## src/rtl/osc_mon_pkg.sv

```systemverilog
`default_nettype none
// ============================================================================
// Module   : osc_mon_pkg
// Brief    : Shared types and constants for the oscillator frequency monitor.
// Revision : 1.0 - initial release
// ============================================================================
package osc_mon_pkg;

    typedef enum logic [1:0] {
        ST_IDLE   = 2'd0,
        ST_GATE   = 2'd1,
        ST_REPORT = 2'd2
    } state_t;

    localparam int c_GATE_CYCLES_DFLT = 50000;
    localparam int c_GATE_W           = $clog2(c_GATE_CYCLES_DFLT);

    // Limits for a 1 MHz source over a 1 ms gate
    localparam int c_MIN_CNT_DFLT = 990;
    localparam int c_MAX_CNT_DFLT = 1010;

    function automatic int gate_cnt_w(input int cycles);
        return (cycles < 2) ? 1 : $clog2(cycles);
    endfunction

endpackage
`default_nettype wire

```

## src/rtl/osc_mon_if.sv

```systemverilog
`default_nettype none
// ============================================================================
// Module   : osc_mon_if
// Brief    : Control, limit and result bundle of the frequency monitor.
// Revision : 1.0 - initial release
// ============================================================================
interface osc_mon_if #(
    parameter int CNT_W = 16
) ();

    logic             MON_IN;
    logic             START;
    logic             ABORT;
    logic             CONTINUOUS;
    logic [CNT_W-1:0] MIN_CNT;
    logic [CNT_W-1:0] MAX_CNT;
    logic [CNT_W-1:0] COUNT;
    logic             VALID;
    logic             BUSY;
    logic             TOO_LOW;
    logic             TOO_HIGH;
    logic             SAT;
    logic             FAULT;

    modport master (
        output MON_IN, START, ABORT, CONTINUOUS, MIN_CNT, MAX_CNT,
        input  COUNT, VALID, BUSY, TOO_LOW, TOO_HIGH, SAT, FAULT
    );

    modport slave (
        input  MON_IN, START, ABORT, CONTINUOUS, MIN_CNT, MAX_CNT,
        output COUNT, VALID, BUSY, TOO_LOW, TOO_HIGH, SAT, FAULT
    );

endinterface
`default_nettype wire

```

## src/rtl/osc_mon_edge_sync.sv

```systemverilog
`default_nettype none
// ============================================================================
// Module   : osc_mon_edge_sync
// Brief    : Two-flop synchronizer plus delay flop; one-cycle rising-edge pulse.
// Revision : 1.0 - initial release
// ============================================================================
module osc_mon_edge_sync (
    input  logic clk,
    input  logic rst,
    input  logic i_async,
    output logic o_rise
);

    logic r_s1;
    logic r_s2;
    logic r_s3;

    always_ff @(posedge clk) begin
        if (rst) begin
            r_s1 <= 1'b0;
            r_s2 <= 1'b0;
            r_s3 <= 1'b0;
        end else begin
            r_s1 <= i_async;
            r_s2 <= r_s1;
            r_s3 <= r_s2;
        end
    end

    assign o_rise = r_s2 & ~r_s3;

endmodule
`default_nettype wire

```

## src/rtl/osc_freq_monitor.sv

```systemverilog
`default_nettype none
// ============================================================================
// Module   : osc_freq_monitor
// Brief    : Counts MON_IN rising edges over a fixed CLK gate window and
//            range-checks the result against programmable limits.
// Revision : 1.0 - initial release
// ============================================================================
module osc_freq_monitor
    import osc_mon_pkg::*;
#(
    parameter int GATE_CYCLES = c_GATE_CYCLES_DFLT,
    parameter int CNT_W       = 16
) (
    input  logic     CLK,
    input  logic     RESET,
    osc_mon_if.slave bus
);

    localparam int              c_GW        = gate_cnt_w(GATE_CYCLES);
    localparam logic [c_GW-1:0] c_GATE_LAST = c_GW'(GATE_CYCLES - 1);
    localparam logic [CNT_W-1:0] c_CNT_MAX  = '1;

    state_t           r_state;
    state_t           w_next;
    logic             w_report;
    logic             w_rise;
    logic             w_too_low;
    logic             w_too_high;
    logic [c_GW-1:0]  r_gate_cnt;
    logic [CNT_W-1:0] r_edge_cnt;
    logic             r_sat;
    logic [CNT_W-1:0] r_count;
    logic             r_valid;
    logic             r_busy;
    logic             r_too_low;
    logic             r_too_high;
    logic             r_sat_out;
    logic             r_fault;

    osc_mon_edge_sync u_edge_sync (
        .clk     (CLK),
        .rst     (RESET),
        .i_async (bus.MON_IN),
        .o_rise  (w_rise)
    );

    always_ff @(posedge CLK) begin
        if (RESET) r_state <= ST_IDLE;
        else       r_state <= w_next;
    end

    // ABORT overrides every transition, including the REPORT commit
    always_comb begin
        w_next   = r_state;
        w_report = 1'b0;
        if (bus.ABORT) begin
            w_next = ST_IDLE;
        end else begin
            case (r_state)
                ST_IDLE:   if (bus.START) w_next = ST_GATE;
                ST_GATE:   if (r_gate_cnt == c_GATE_LAST) w_next = ST_REPORT;
                ST_REPORT: begin
                    w_report = 1'b1;
                    w_next   = bus.CONTINUOUS ? ST_GATE : ST_IDLE;
                end
                default:   w_next = ST_IDLE;
            endcase
        end
    end

    // Counters hold their final value through REPORT and clear outside GATE,
    // so an edge seen in the REPORT cycle is never counted.
    always_ff @(posedge CLK) begin
        if (RESET || (r_state != ST_GATE)) begin
            r_gate_cnt <= '0;
            r_edge_cnt <= '0;
            r_sat      <= 1'b0;
        end else begin
            r_gate_cnt <= r_gate_cnt + c_GW'(1);
            if (w_rise) begin
                if (r_edge_cnt == c_CNT_MAX) r_sat      <= 1'b1;
                else                         r_edge_cnt <= r_edge_cnt + CNT_W'(1);
            end
        end
    end

    assign w_too_low  = (r_edge_cnt < bus.MIN_CNT);
    assign w_too_high = (r_edge_cnt > bus.MAX_CNT) || r_sat;

    // VALID is registered alongside COUNT so it marks the cycle the new result appears
    always_ff @(posedge CLK) begin
        if (RESET) begin
            r_count    <= '0;
            r_valid    <= 1'b0;
            r_busy     <= 1'b0;
            r_too_low  <= 1'b0;
            r_too_high <= 1'b0;
            r_sat_out  <= 1'b0;
            r_fault    <= 1'b0;
        end else begin
            r_valid <= w_report;
            r_busy  <= (w_next != ST_IDLE);
            if (w_report) begin
                r_count    <= r_edge_cnt;
                r_sat_out  <= r_sat;
                r_too_low  <= w_too_low;
                r_too_high <= w_too_high;
                r_fault    <= w_too_low | w_too_high;
            end
        end
    end

    assign bus.COUNT    = r_count;
    assign bus.VALID    = r_valid;
    assign bus.BUSY     = r_busy;
    assign bus.TOO_LOW  = r_too_low;
    assign bus.TOO_HIGH = r_too_high;
    assign bus.SAT      = r_sat_out;
    assign bus.FAULT    = r_fault;

endmodule
`default_nettype wire

```

## src/flat_wrapper.sv

```systemverilog
// flat-port wrapper written by rule: the top's interface ports become plain ports
module osc_freq_monitor_flat import osc_mon_pkg::*;
#(
    parameter int GATE_CYCLES = c_GATE_CYCLES_DFLT,
    parameter int CNT_W       = 16
)
  (CLK, RESET, bus_MON_IN, bus_START, bus_ABORT, bus_CONTINUOUS, bus_MIN_CNT, bus_MAX_CNT, bus_COUNT, bus_VALID, bus_BUSY, bus_TOO_LOW, bus_TOO_HIGH, bus_SAT, bus_FAULT);
  osc_mon_if #(.CNT_W(CNT_W)) bus_i ();
  input  logic CLK;
  input  logic RESET;
  input wire logic [$bits(bus_i.MON_IN)-1:0] bus_MON_IN;
  input wire logic [$bits(bus_i.START)-1:0] bus_START;
  input wire logic [$bits(bus_i.ABORT)-1:0] bus_ABORT;
  input wire logic [$bits(bus_i.CONTINUOUS)-1:0] bus_CONTINUOUS;
  input wire logic [$bits(bus_i.MIN_CNT)-1:0] bus_MIN_CNT;
  input wire logic [$bits(bus_i.MAX_CNT)-1:0] bus_MAX_CNT;
  output wire logic [$bits(bus_i.COUNT)-1:0] bus_COUNT;
  output wire logic [$bits(bus_i.VALID)-1:0] bus_VALID;
  output wire logic [$bits(bus_i.BUSY)-1:0] bus_BUSY;
  output wire logic [$bits(bus_i.TOO_LOW)-1:0] bus_TOO_LOW;
  output wire logic [$bits(bus_i.TOO_HIGH)-1:0] bus_TOO_HIGH;
  output wire logic [$bits(bus_i.SAT)-1:0] bus_SAT;
  output wire logic [$bits(bus_i.FAULT)-1:0] bus_FAULT;
  assign bus_i.MON_IN = bus_MON_IN;
  assign bus_i.START = bus_START;
  assign bus_i.ABORT = bus_ABORT;
  assign bus_i.CONTINUOUS = bus_CONTINUOUS;
  assign bus_i.MIN_CNT = bus_MIN_CNT;
  assign bus_i.MAX_CNT = bus_MAX_CNT;
  assign bus_COUNT = bus_i.COUNT;
  assign bus_VALID = bus_i.VALID;
  assign bus_BUSY = bus_i.BUSY;
  assign bus_TOO_LOW = bus_i.TOO_LOW;
  assign bus_TOO_HIGH = bus_i.TOO_HIGH;
  assign bus_SAT = bus_i.SAT;
  assign bus_FAULT = bus_i.FAULT;
  osc_freq_monitor #(.GATE_CYCLES(GATE_CYCLES), .CNT_W(CNT_W)) u_core (.CLK(CLK), .RESET(RESET), .bus(bus_i));
endmodule
```

## config.mk

```make
export PLATFORM = ihp-sg13g2
export DESIGN_NAME = osc_freq_monitor_flat
export DESIGN_NICKNAME = d
export VERILOG_FILES = /design/src/rtl/osc_mon_pkg.sv /design/src/rtl/osc_mon_if.sv /design/src/rtl/osc_mon_edge_sync.sv /design/src/rtl/osc_freq_monitor.sv /design/src/flat_wrapper.sv
export SDC_FILE = /design/constraint.sdc
export NUM_CORES = 1
export LEC_CHECK = 0
export BUFFER_PORTS_ARGS = -buffer_cell sg13g2_buf_2
export CORE_MARGIN = 20
export CORE_UTILIZATION = 30
export CTS_BUF_LIST = sg13g2_buf_2 sg13g2_buf_4 sg13g2_buf_8
export DETAILED_ROUTE_END_ITERATION = 12
export GPL_TIMING_DRIVEN = 0
export PLACE_DENSITY = 0.62
export SLEW_MARGIN = 20
export SYNTH_ARGS = -nofsm -noshare
export SYNTH_HDL_FRONTEND = slang
export SYNTH_SLANG_ARGS = --single-unit
```

## constraint.sdc

```tcl
create_clock -name CLK -period 1.34 [get_ports CLK]
set_input_delay 0.067 -clock CLK [delete_from_list [all_inputs] [get_ports CLK]]
set_output_delay 0.067 -clock CLK [all_outputs]
set_load 0.005 [all_outputs]
```

* After elaboration in Yosys (flattened, before gate mapping)
Cells that the tools add are included.
Cells by class: add/subtract/negate cells 2, $lt $le $gt $ge 2, equal/unequal tests 5, mux-type cells 7, bitwise operators 4, reduce and logical (&&, ||, !) cells 6
Operators by type and width (number):
- $add A16 B1 Y16 const B | 2
- $eq A16 B16 Y1 const B | 2
- $gt A16 B16 Y1 | 1
- $lt A16 B16 Y1 | 1
- $mux W2 | 3
- $pmux W2 S3 | 1
- $reduce_and A2 Y1 | 2
- $mux W1 | 3
- $eq A2 B1 Y1 const B | 1
- $eq A2 B2 Y1 const B | 1
- $logic_not A2 Y1 | 1
- $logic_or A1 B1 Y1 | 2
- $ne A2 B1 Y1 const B | 1
- $not A1 Y1 | 2
- $reduce_bool A2 Y1 | 1
- $and A1 B1 Y1 | 1
- $or A1 B1 Y1 | 1
Storage, ports and cells: register bits 60, input port bits 38, output and inout bits 22, word-level logic and storage cells 40

* Depth between registers and ports, before layout
Gate-level depths: netlist of run 1.
depth after elaboration 5, gate-level depth with buffers 9, gate-level depth less buffers 7

* Cells and area by module
Synthesis of run 1 repeated with hierarchy kept, for this count alone.
Unflattened totals: cell total of the unflattened synthesis 389, area total of the unflattened synthesis 6110.7 um^2
By module, submodules not included:
- osc_freq_monitor | times used 1, cells an instance 381, area an instance 5912.9 um^2, sequential area each 2792.4 um^2
- osc_mon_edge_sync | times used 1, cells an instance 8, area an instance 197.8 um^2, sequential area each 147.0 um^2

* Worst setup path after synthesis of run 1
Ideal clock, no wire load.
kind flip-flop to flip-flop, start point register u_core.r_gate_cnt[0], end point register u_core.r_gate_cnt[15], setup time 0.122 ns, arrival 1.204 ns, data required time 1.218 ns, setup slack 0.014 ns, stages on the path, launching flop included 9, buffers on the path 1, clock period less this slack 1.326 ns, cell sequence dfrbpq_1 -> and4_1 -> buf_8 -> nand4_1 -> nor2_2 -> and4_1 -> nand3_1 -> xor2_1 -> nor2_1
On the way: cells in the longest elaborated chain, start to end 1
RTL lines:
- from (decl) | line osc_freq_monitor.sv:29 | logic [c_GW-1:0] r_gate_cnt;
- from (signal assigned) | line osc_freq_monitor.sv:79 | r_gate_cnt <= r_gate_cnt + c_GW'(1);
- $add A16 B1 Y16 | line osc_freq_monitor.sv:79
No other way between the ends. A chain may end at the register's enable or synchronous reset.

* Final worst setup path of run 1
start point register u_core.r_edge_cnt[7], end point register u_core.r_fault, in the netlist u_core.bus.FAULT
On the way: cells in the longest elaborated chain, start to end 3, elaborated cells on any way between the ends 4, classes of those cells order compare: 2; bitwise: 1; reduce/logical: 1
RTL lines:
- from (decl) | line osc_freq_monitor.sv:30 | logic [CNT_W-1:0] r_edge_cnt;
- from (signal assigned) | line osc_freq_monitor.sv:82 | else r_edge_cnt <= r_edge_cnt + CNT_W'(1);
- $gt A16 B16 Y1 | line osc_freq_monitor.sv:88 | assign w_too_high = (r_edge_cnt > bus.MAX_CNT) || r_sat;
- $logic_or A1 B1 Y1 | line osc_freq_monitor.sv:88
- $or A1 B1 Y1 (*) | line osc_freq_monitor.sv:108 | r_fault <= w_too_low | w_too_high;
- to (signal assigned) | line osc_freq_monitor.sv:108
- to (decl) | line osc_freq_monitor.sv:38 | logic r_fault;
Every way passes the cells marked *; elsewhere a longest branch is shown, timed or not.

==> flow_summary.toml, run 1 <==
[outcome]
outcome = "finished with violations"
violations = "fanout limit, setup timing"

[timing]
whs_ps = 97.1
slew_headroom_pct = 91.1
hold_viol = 0
rsz0062_at_grt = "true"
drv_slew = 0
setup_viol = 5
fin_crit_sh_pct = 104
worst_pin_slew_ps = 223
finClkSkew_ps = 3.37
period_needed_ps = 1390
fmax_ghz = 0.719
finalWorstSetupSlack_ps = -50.3
fanout_violations = 1

[cts]
cts_root_buf = "buf_8"
htree_levels = 4
cts_buffers = 17
clk_pin_slew_ps = 30
cts_num_sinks = 60
clk_latency_ps = 230
ctsLongestPathBuffers = 2
cts_tree = "done"

[route]
ant_nets = 0
dr.max_layer_used = "Metal4"
wl_metal4_um = 784
drtIter0Drc = 144
vias_per_cell = 5.49
vias = 3253
detail_route.wl_per_cell_um = 22.5
drc_errors = 0
routed_wl_um = 13300
first_pass_iters = 4
wl_metal2_um = 7240
wl_metal3_um = 5310

[placed_design]
portBuffers = 58
dp_hpwl_um = 10100
place_area_um2 = 7180
gp_congestion = 0.492

[worst_setup_path]
r2r_slack_ps = -50
reg2reg_to = "u_core.bus.FAULT"
r2r_start = "u_core.r_edge_cnt[7]"
criticalPathCategory = "reg2reg"
required_ps = 1450
worstPathArrival_ps = 1500
start_kind = "flop"
reg2reg_depth = 8
cp-end-kind = "flop"
crit_fanout = 2

[synthesis]
yosys-top-cells-count = "dfrbpq_1, nand2_1, nor2_1"
netlist_area_um2 = 6120
ys_seq_area_share_pct = 48.0
ys_types = 32
synth_top_area_share_pct = 48.0
yosysMostFrequentCell = "dfrbpq_1"
syn_avg_cell_area_um2 = 15.5
syn_inst = 394
ys_seq_elements = 60
netlist_top_cells_area = "dfrbpq_1, nand2_1, a21oi_1"
synth_top_cell_by_area = "dfrbpq_1"
ys_warn_count = 1
synth_ff_type = "dfrbpq_1"

[worst_hold_path]
hp-class = "in2reg"
holdPathStages = 2
hold_path.startpoint = "RESET"
holdPathEnd = "u_core.bus.COUNT[0]"

[global_route]
grt_first_pass_wirelength_um = 20300
grt_max_degree = 17
grt_overflow = 0
grt_pass1_vias = 3231
grt_usage_pct = 5.44
antenna_found_initial = 0

[pwr]
power_mw = 4.05
powerDensity_nw_per_um2 = 499
leakage_nw = 769
vdd_ir_drop_max_uv = 7910

[floorplanning]
io_pins = 60
coreArea_um2 = 19900
die_width_um = 183
die_area_um2 = 33400
tapCellCount = 0
start_util_pct = 30.7
fp-row-count = 37
die_h_um = 183

[cells_and_area]
drive_gt1_share_pct = 20.8
syn2layout_area_growth_pct = 32.5
antenna_cells = 0
nets = 628
design_area_um2 = 8110

[flow_run]
drv_cap = 0
-- kinds of logic (layout without fill, tap and decap cells) --
group | Yosys count | count (layout) | share of synthesized area (%)
and+or+nand+nor | 206 | 206 | 29.5
AOI/OAI and AO/OA | 61 | 61 | 9.57
DFF | 60 | 60 | 48.0
buffers and inverters | 34 | 173 | 5.19
xor gates and xnor gates | 32 | 32 | 7.59
other | 1 | 60 | 0.119
-- sequential cells by signal, summed over array words and instances (netlist names) --
| signal | cells |
|---|---|
| u_core.u_edge_sync.r_s3 | 1 |
| u_core.bus.TOO_LOW | 1 |
| u_core.bus.SAT | 1 |
| u_core.r_edge_cnt | 16 |
| u_core.bus.FAULT | 1 |
| u_core.r_gate_cnt | 16 |
| u_core.bus.VALID | 1 |
| u_core.bus.TOO_HIGH | 1 |
| u_core.bus.COUNT | 16 |
| u_core.u_edge_sync.r_s1 | 1 |
| u_core.r_state | 2 |
| u_core.bus.BUSY | 1 |
| u_core.r_sat | 1 |
| u_core.u_edge_sync.r_s2 | 1 |
-- timing repair --
item,in CTS,in global routing
endpoints found under the hold margin,4,0
hold buffers,2,0
setup endpoints to repair,28,28
setup buffers,30,22
gates resized for setup,42,8
pin swaps,20,12
-- per-stage QoR --
| stage | utilization [%] | setup TNS (ps) | setup WS (ps) | std cells |
|---|---|---|---|---|
| 6_report | 40.7 | -120 | -50.3 | 592 |
| 3_5_place_dp | 36.0 | -6940 | -440 | 525 |
| 4_1_cts | 40.2 | -82.0 | -43.7 | 574 |
| 5_1_grt | 40.7 | -1080 | -101 | 592 |
| 2_1_floorplan | - | 0 | 13.6 | 453 |
| 3_3_place_gp | 35.5 | -1920 | -253 | 511 |
-- metal layers --
layer	vias to the layer above	track usage [%]
Metal1	1709	-
Metal2	1421	13.8
Metal3	123	8.08
Metal4	0	0.634
Metal5	-	0
-- power by group --
group          total, mW  switching [mW]  internal, mW
sequential          2.44         0.00370          2.44
combinational      0.155          0.0835        0.0715
clock               1.45           0.525         0.929
total               4.05           0.612          3.44
-- worst max path at each step --
stage | from | to | slack, ps | cells past startpoint
2_1_floorplan | u_core.r_gate_cnt[0] | u_core.r_gate_cnt[15] | 10 | 8
3_3_place_gp | u_core.r_edge_cnt[7] | u_core.bus.TOO_HIGH | -250 | 8
3_5_place_dp | u_core.r_edge_cnt[9] | u_core.r_edge_cnt[5] | -440 | 11
4_1_cts | u_core.r_edge_cnt[7] | u_core.bus.FAULT | -40 | 9
5_1_grt | u_core.r_edge_cnt[9] | u_core.bus.FAULT | -100 | 8
6_report | u_core.r_edge_cnt[7] | u_core.bus.FAULT | -50 | 8
-- layout make-up --
| class | instances | area [um^2] |
|---|---|---|
| Fill cell | 1288 | 11800 |
| Sequential cell | 60 | 2970 |
| Multi-Input combinational cell | 299 | 2950 |
| Timing Repair Buffer | 122 | 1070 |
| Tie cell | 60 | 435 |
| Clock buffer | 17 | 401 |
| Buffer | 15 | 181 |
| Inverter | 15 | 85.3 |
| Clock inverter | 4 | 21.8 |
-- placed cells by master, fill, tap and decap left out, drive strengths merged --
cell type | synthesis | final
buf | 19 | 152
inv | 15 | 19
o21ai | 18 | 18
nand2 | 55 | 55
nor3 | 9 | 9
and3 | 3 | 3
dfrbpq | 60 | 60
nand4 | 13 | 13
a221oi | 4 | 4
nand3 | 13 | 13
nor2b | 27 | 27
nor2 | 39 | 39
nor4 | 8 | 8
and4 | 5 | 5
a22oi | 2 | 2
or2 | 1 | 1
or3 | 1 | 1
nand2b | 23 | 23
a21o | 2 | 2
nand3b | 2 | 2
and2 | 6 | 6
or4 | 1 | 1
dlygate4sd3 | 0 | 2
a21oi | 35 | 35
tiehi | 1 | 60
xnor2 | 12 | 12
xor2 | 20 | 20
-- worst max-delay path, stage by stage, from the launching register on --
cell and delay, ps:
dfrbpq_2 190, buf_1 70, nor2b_1 80, nor4_2 150, nand4_1 160, nor4_2 190, o21ai_1 90, a221oi_1 220
a21o_1 120
No activity file was read; power rests on OpenSTA's default activity.
==> run 2, diff against run 1 <==
--- a/config.mk
+++ b/config.mk
@@ -12,6 +12,7 @@
 export DETAILED_ROUTE_END_ITERATION = 12
 export GPL_TIMING_DRIVEN = 0
 export PLACE_DENSITY = 0.62
+export SKIP_LAST_GASP = 1
 export SLEW_MARGIN = 20
 export SYNTH_ARGS = -nofsm -noshare
 export SYNTH_HDL_FRONTEND = slang
==> run 2 against run 1 <==
  * The flow still finishes with violations (fanout limit, setup timing)
  * Wire length barely moved
  * Utilization is the same
  * Combinational power is essentially flat
  * Power is essentially flat
  * Sequential share of layout area unchanged
  * Critical endpoint unchanged
==> flow_summary.toml, run 2 (synthesis results as in run 1) <==
[cells_and_area]
drive_gt1_share_pct = 20.8
fin_cells = 592
nets = 628
layout_common_cells = "buf_2, buf_1, tiehi"
final_common_cell = "buf_2"
syn2layout_area_growth_pct = 32.5
antenna_cells = 0

[route]
ant_nets = 0
drtIter0Drc = 184
wl_metal3_um = 5310
wl_metal2_um = 7220
detail_route.wl_per_cell_um = 22.5
vias_per_cell = 5.47
vias = 3236
drc_errors = 0
wl_metal4_um = 813
first_pass_iters = 4
routed_wl_um = 13300

[global_route]
use_metal3_pct = 8.08
grt_usage_pct = 5.44
metal2_usage_pct = 13.8
grt_overflow = 0
grt_first_pass_wirelength_um = 20300
grt_max_degree = 17
antenna_found_initial = 0
grt_pass1_vias = 3231
metal4_usage_pct = 0.634
grt-busiest-layer = "Metal2"

[timing]
worst_pin_slew_ps = 209
fanout_violations = 1
setup_viol = 5
finalWorstSetupSlack_ps = -34.0
final.setup.tns_ps = -70.1
fin_crit_sh_pct = 103
slew_headroom_pct = 91.7
fmax_ghz = 0.728
hold_viol = 0
period_needed_ps = 1370
finClkSkew_ps = 3.56
rsz0062_at_grt = "true"
drv_slew = 0

[placed_design]
dp_cells = 525
dp_hpwl_um = 10100
portBuffers = 58
gp_congestion = 0.492

[worst_setup_path]
crit_fanout = 2
critPathMaxStageDelay_ps = 200
required_ps = 1450
path_cells = "buf_1 -> nor2b_1 -> nor4_2 -> nand4_1 -> nor4_2 -> o21ai_1 -> a221oi_1 -> a21o_1"
criticalPathCategory = "reg2reg"
start_kind = "flop"
cp-end-kind = "flop"
path_common_cell = "nor4_2"
slowest_stage = "a221oi_1"
worstPathArrival_ps = 1480

[cts]
ctsLongestPathBuffers = 2
cts_root_buf = "buf_8"
clk_latency_ps = 230
cts_buffers = 17
cts_num_sinks = 60
clk_pin_slew_ps = 30
cts_tree = "done"
htree_levels = 4

[flow_run]
drv_cap = 0

[pwr]
powerDensity_nw_per_um2 = 499
leakage_nw = 769
p_int_mw = 3.44
p_sw_uw = 613
p_seq_share_pct = 60.2
power_frac_clock_pct = 35.9
vdd_ir_drop_max_uv = 7910
power_mw = 4.05
pwr-share-comb_pct = 3.8
p_sw_share_pct = 15.1

[floorplanning]
start_util_pct = 30.7
die_width_um = 183
die_area_um2 = 33400
io_pins = 60
die_h_um = 183
coreArea_um2 = 19900
fp-row-count = 37
tapCellCount = 0

[outcome]
violations = "fanout limit, setup timing"
outcome = "finished with violations"

[worst_hold_path]
hp-class = "in2reg"
-- run 2: power by group through the flow --
stage	Sequential (mW)	Combinational, mW	Clock, mW
detailed placement	2.46	0.142	0
global route	2.44	0.173	1.56
global placement	2.46	0.135	0
CTS	2.44	0.154	1.49
finish	2.44	0.155	1.45
floorplan	2.46	0.0759	0
-- run 2: routing by layer --
layer,part of all wire (%),vias up
Metal1,-,1710
Metal2,54,1403
Metal3,40,123
Metal4,6.1,0
Metal5,0,-
-- run 2: final timing paths --
check | from | endpoint | slack, ps | cells after the start
max | u_core.r_edge_cnt[7] | u_core.bus.FAULT | -30 | 8
min | RESET | u_core.bus.COUNT[0] | 100 | 2
max reg2reg | u_core.r_edge_cnt[7] | u_core.bus.FAULT | -30 | 8
min reg2reg | u_core.u_edge_sync.r_s1 | u_core.u_edge_sync.r_s2 | 260 | 1
-- run 2: final cells by class --
class	count	area [um^2]
tie	60	435
buffer	15	181
fill	1288	11800
sequential	60	2970
clock buffer	17	401
multi-input combinational	299	2950
clock inverter	4	21.8
inverter	15	85.3
timing repair buffer	122	1070
-- run 2: metrics by stage --
step	setup WS (ps)	cell area, um^2	hold slack (ps)	util (%)
after floorplan	13.6	6550	125	-
after global placement	-253	7080	226	35.5
after detailed placement	-440	7180	223	36.0
after CTS	-43.7	8010	85.8	40.2
after global routing	-101	8110	96.8	40.7
final	-34.0	8110	96.7	40.7
-- run 2: critical path: cells and delay by family, from the launching register on --
family | cells | cell delay [ps]
AO/OA/AOI/OAI | 3 | 410
buffers and inverters | 1 | 70
flip-flops | 1 | 190
AND/OR/NAND/NOR | 4 | 580
-- run 2: timing repair --
action                                  CTS  global route
endpoints found under the hold margin     4             0
pin swaps                                20            12
setup buffers                            30            22
hold buffers                              2             0
gates resized for setup                  42             8
endpoints found under the setup margin   28            28
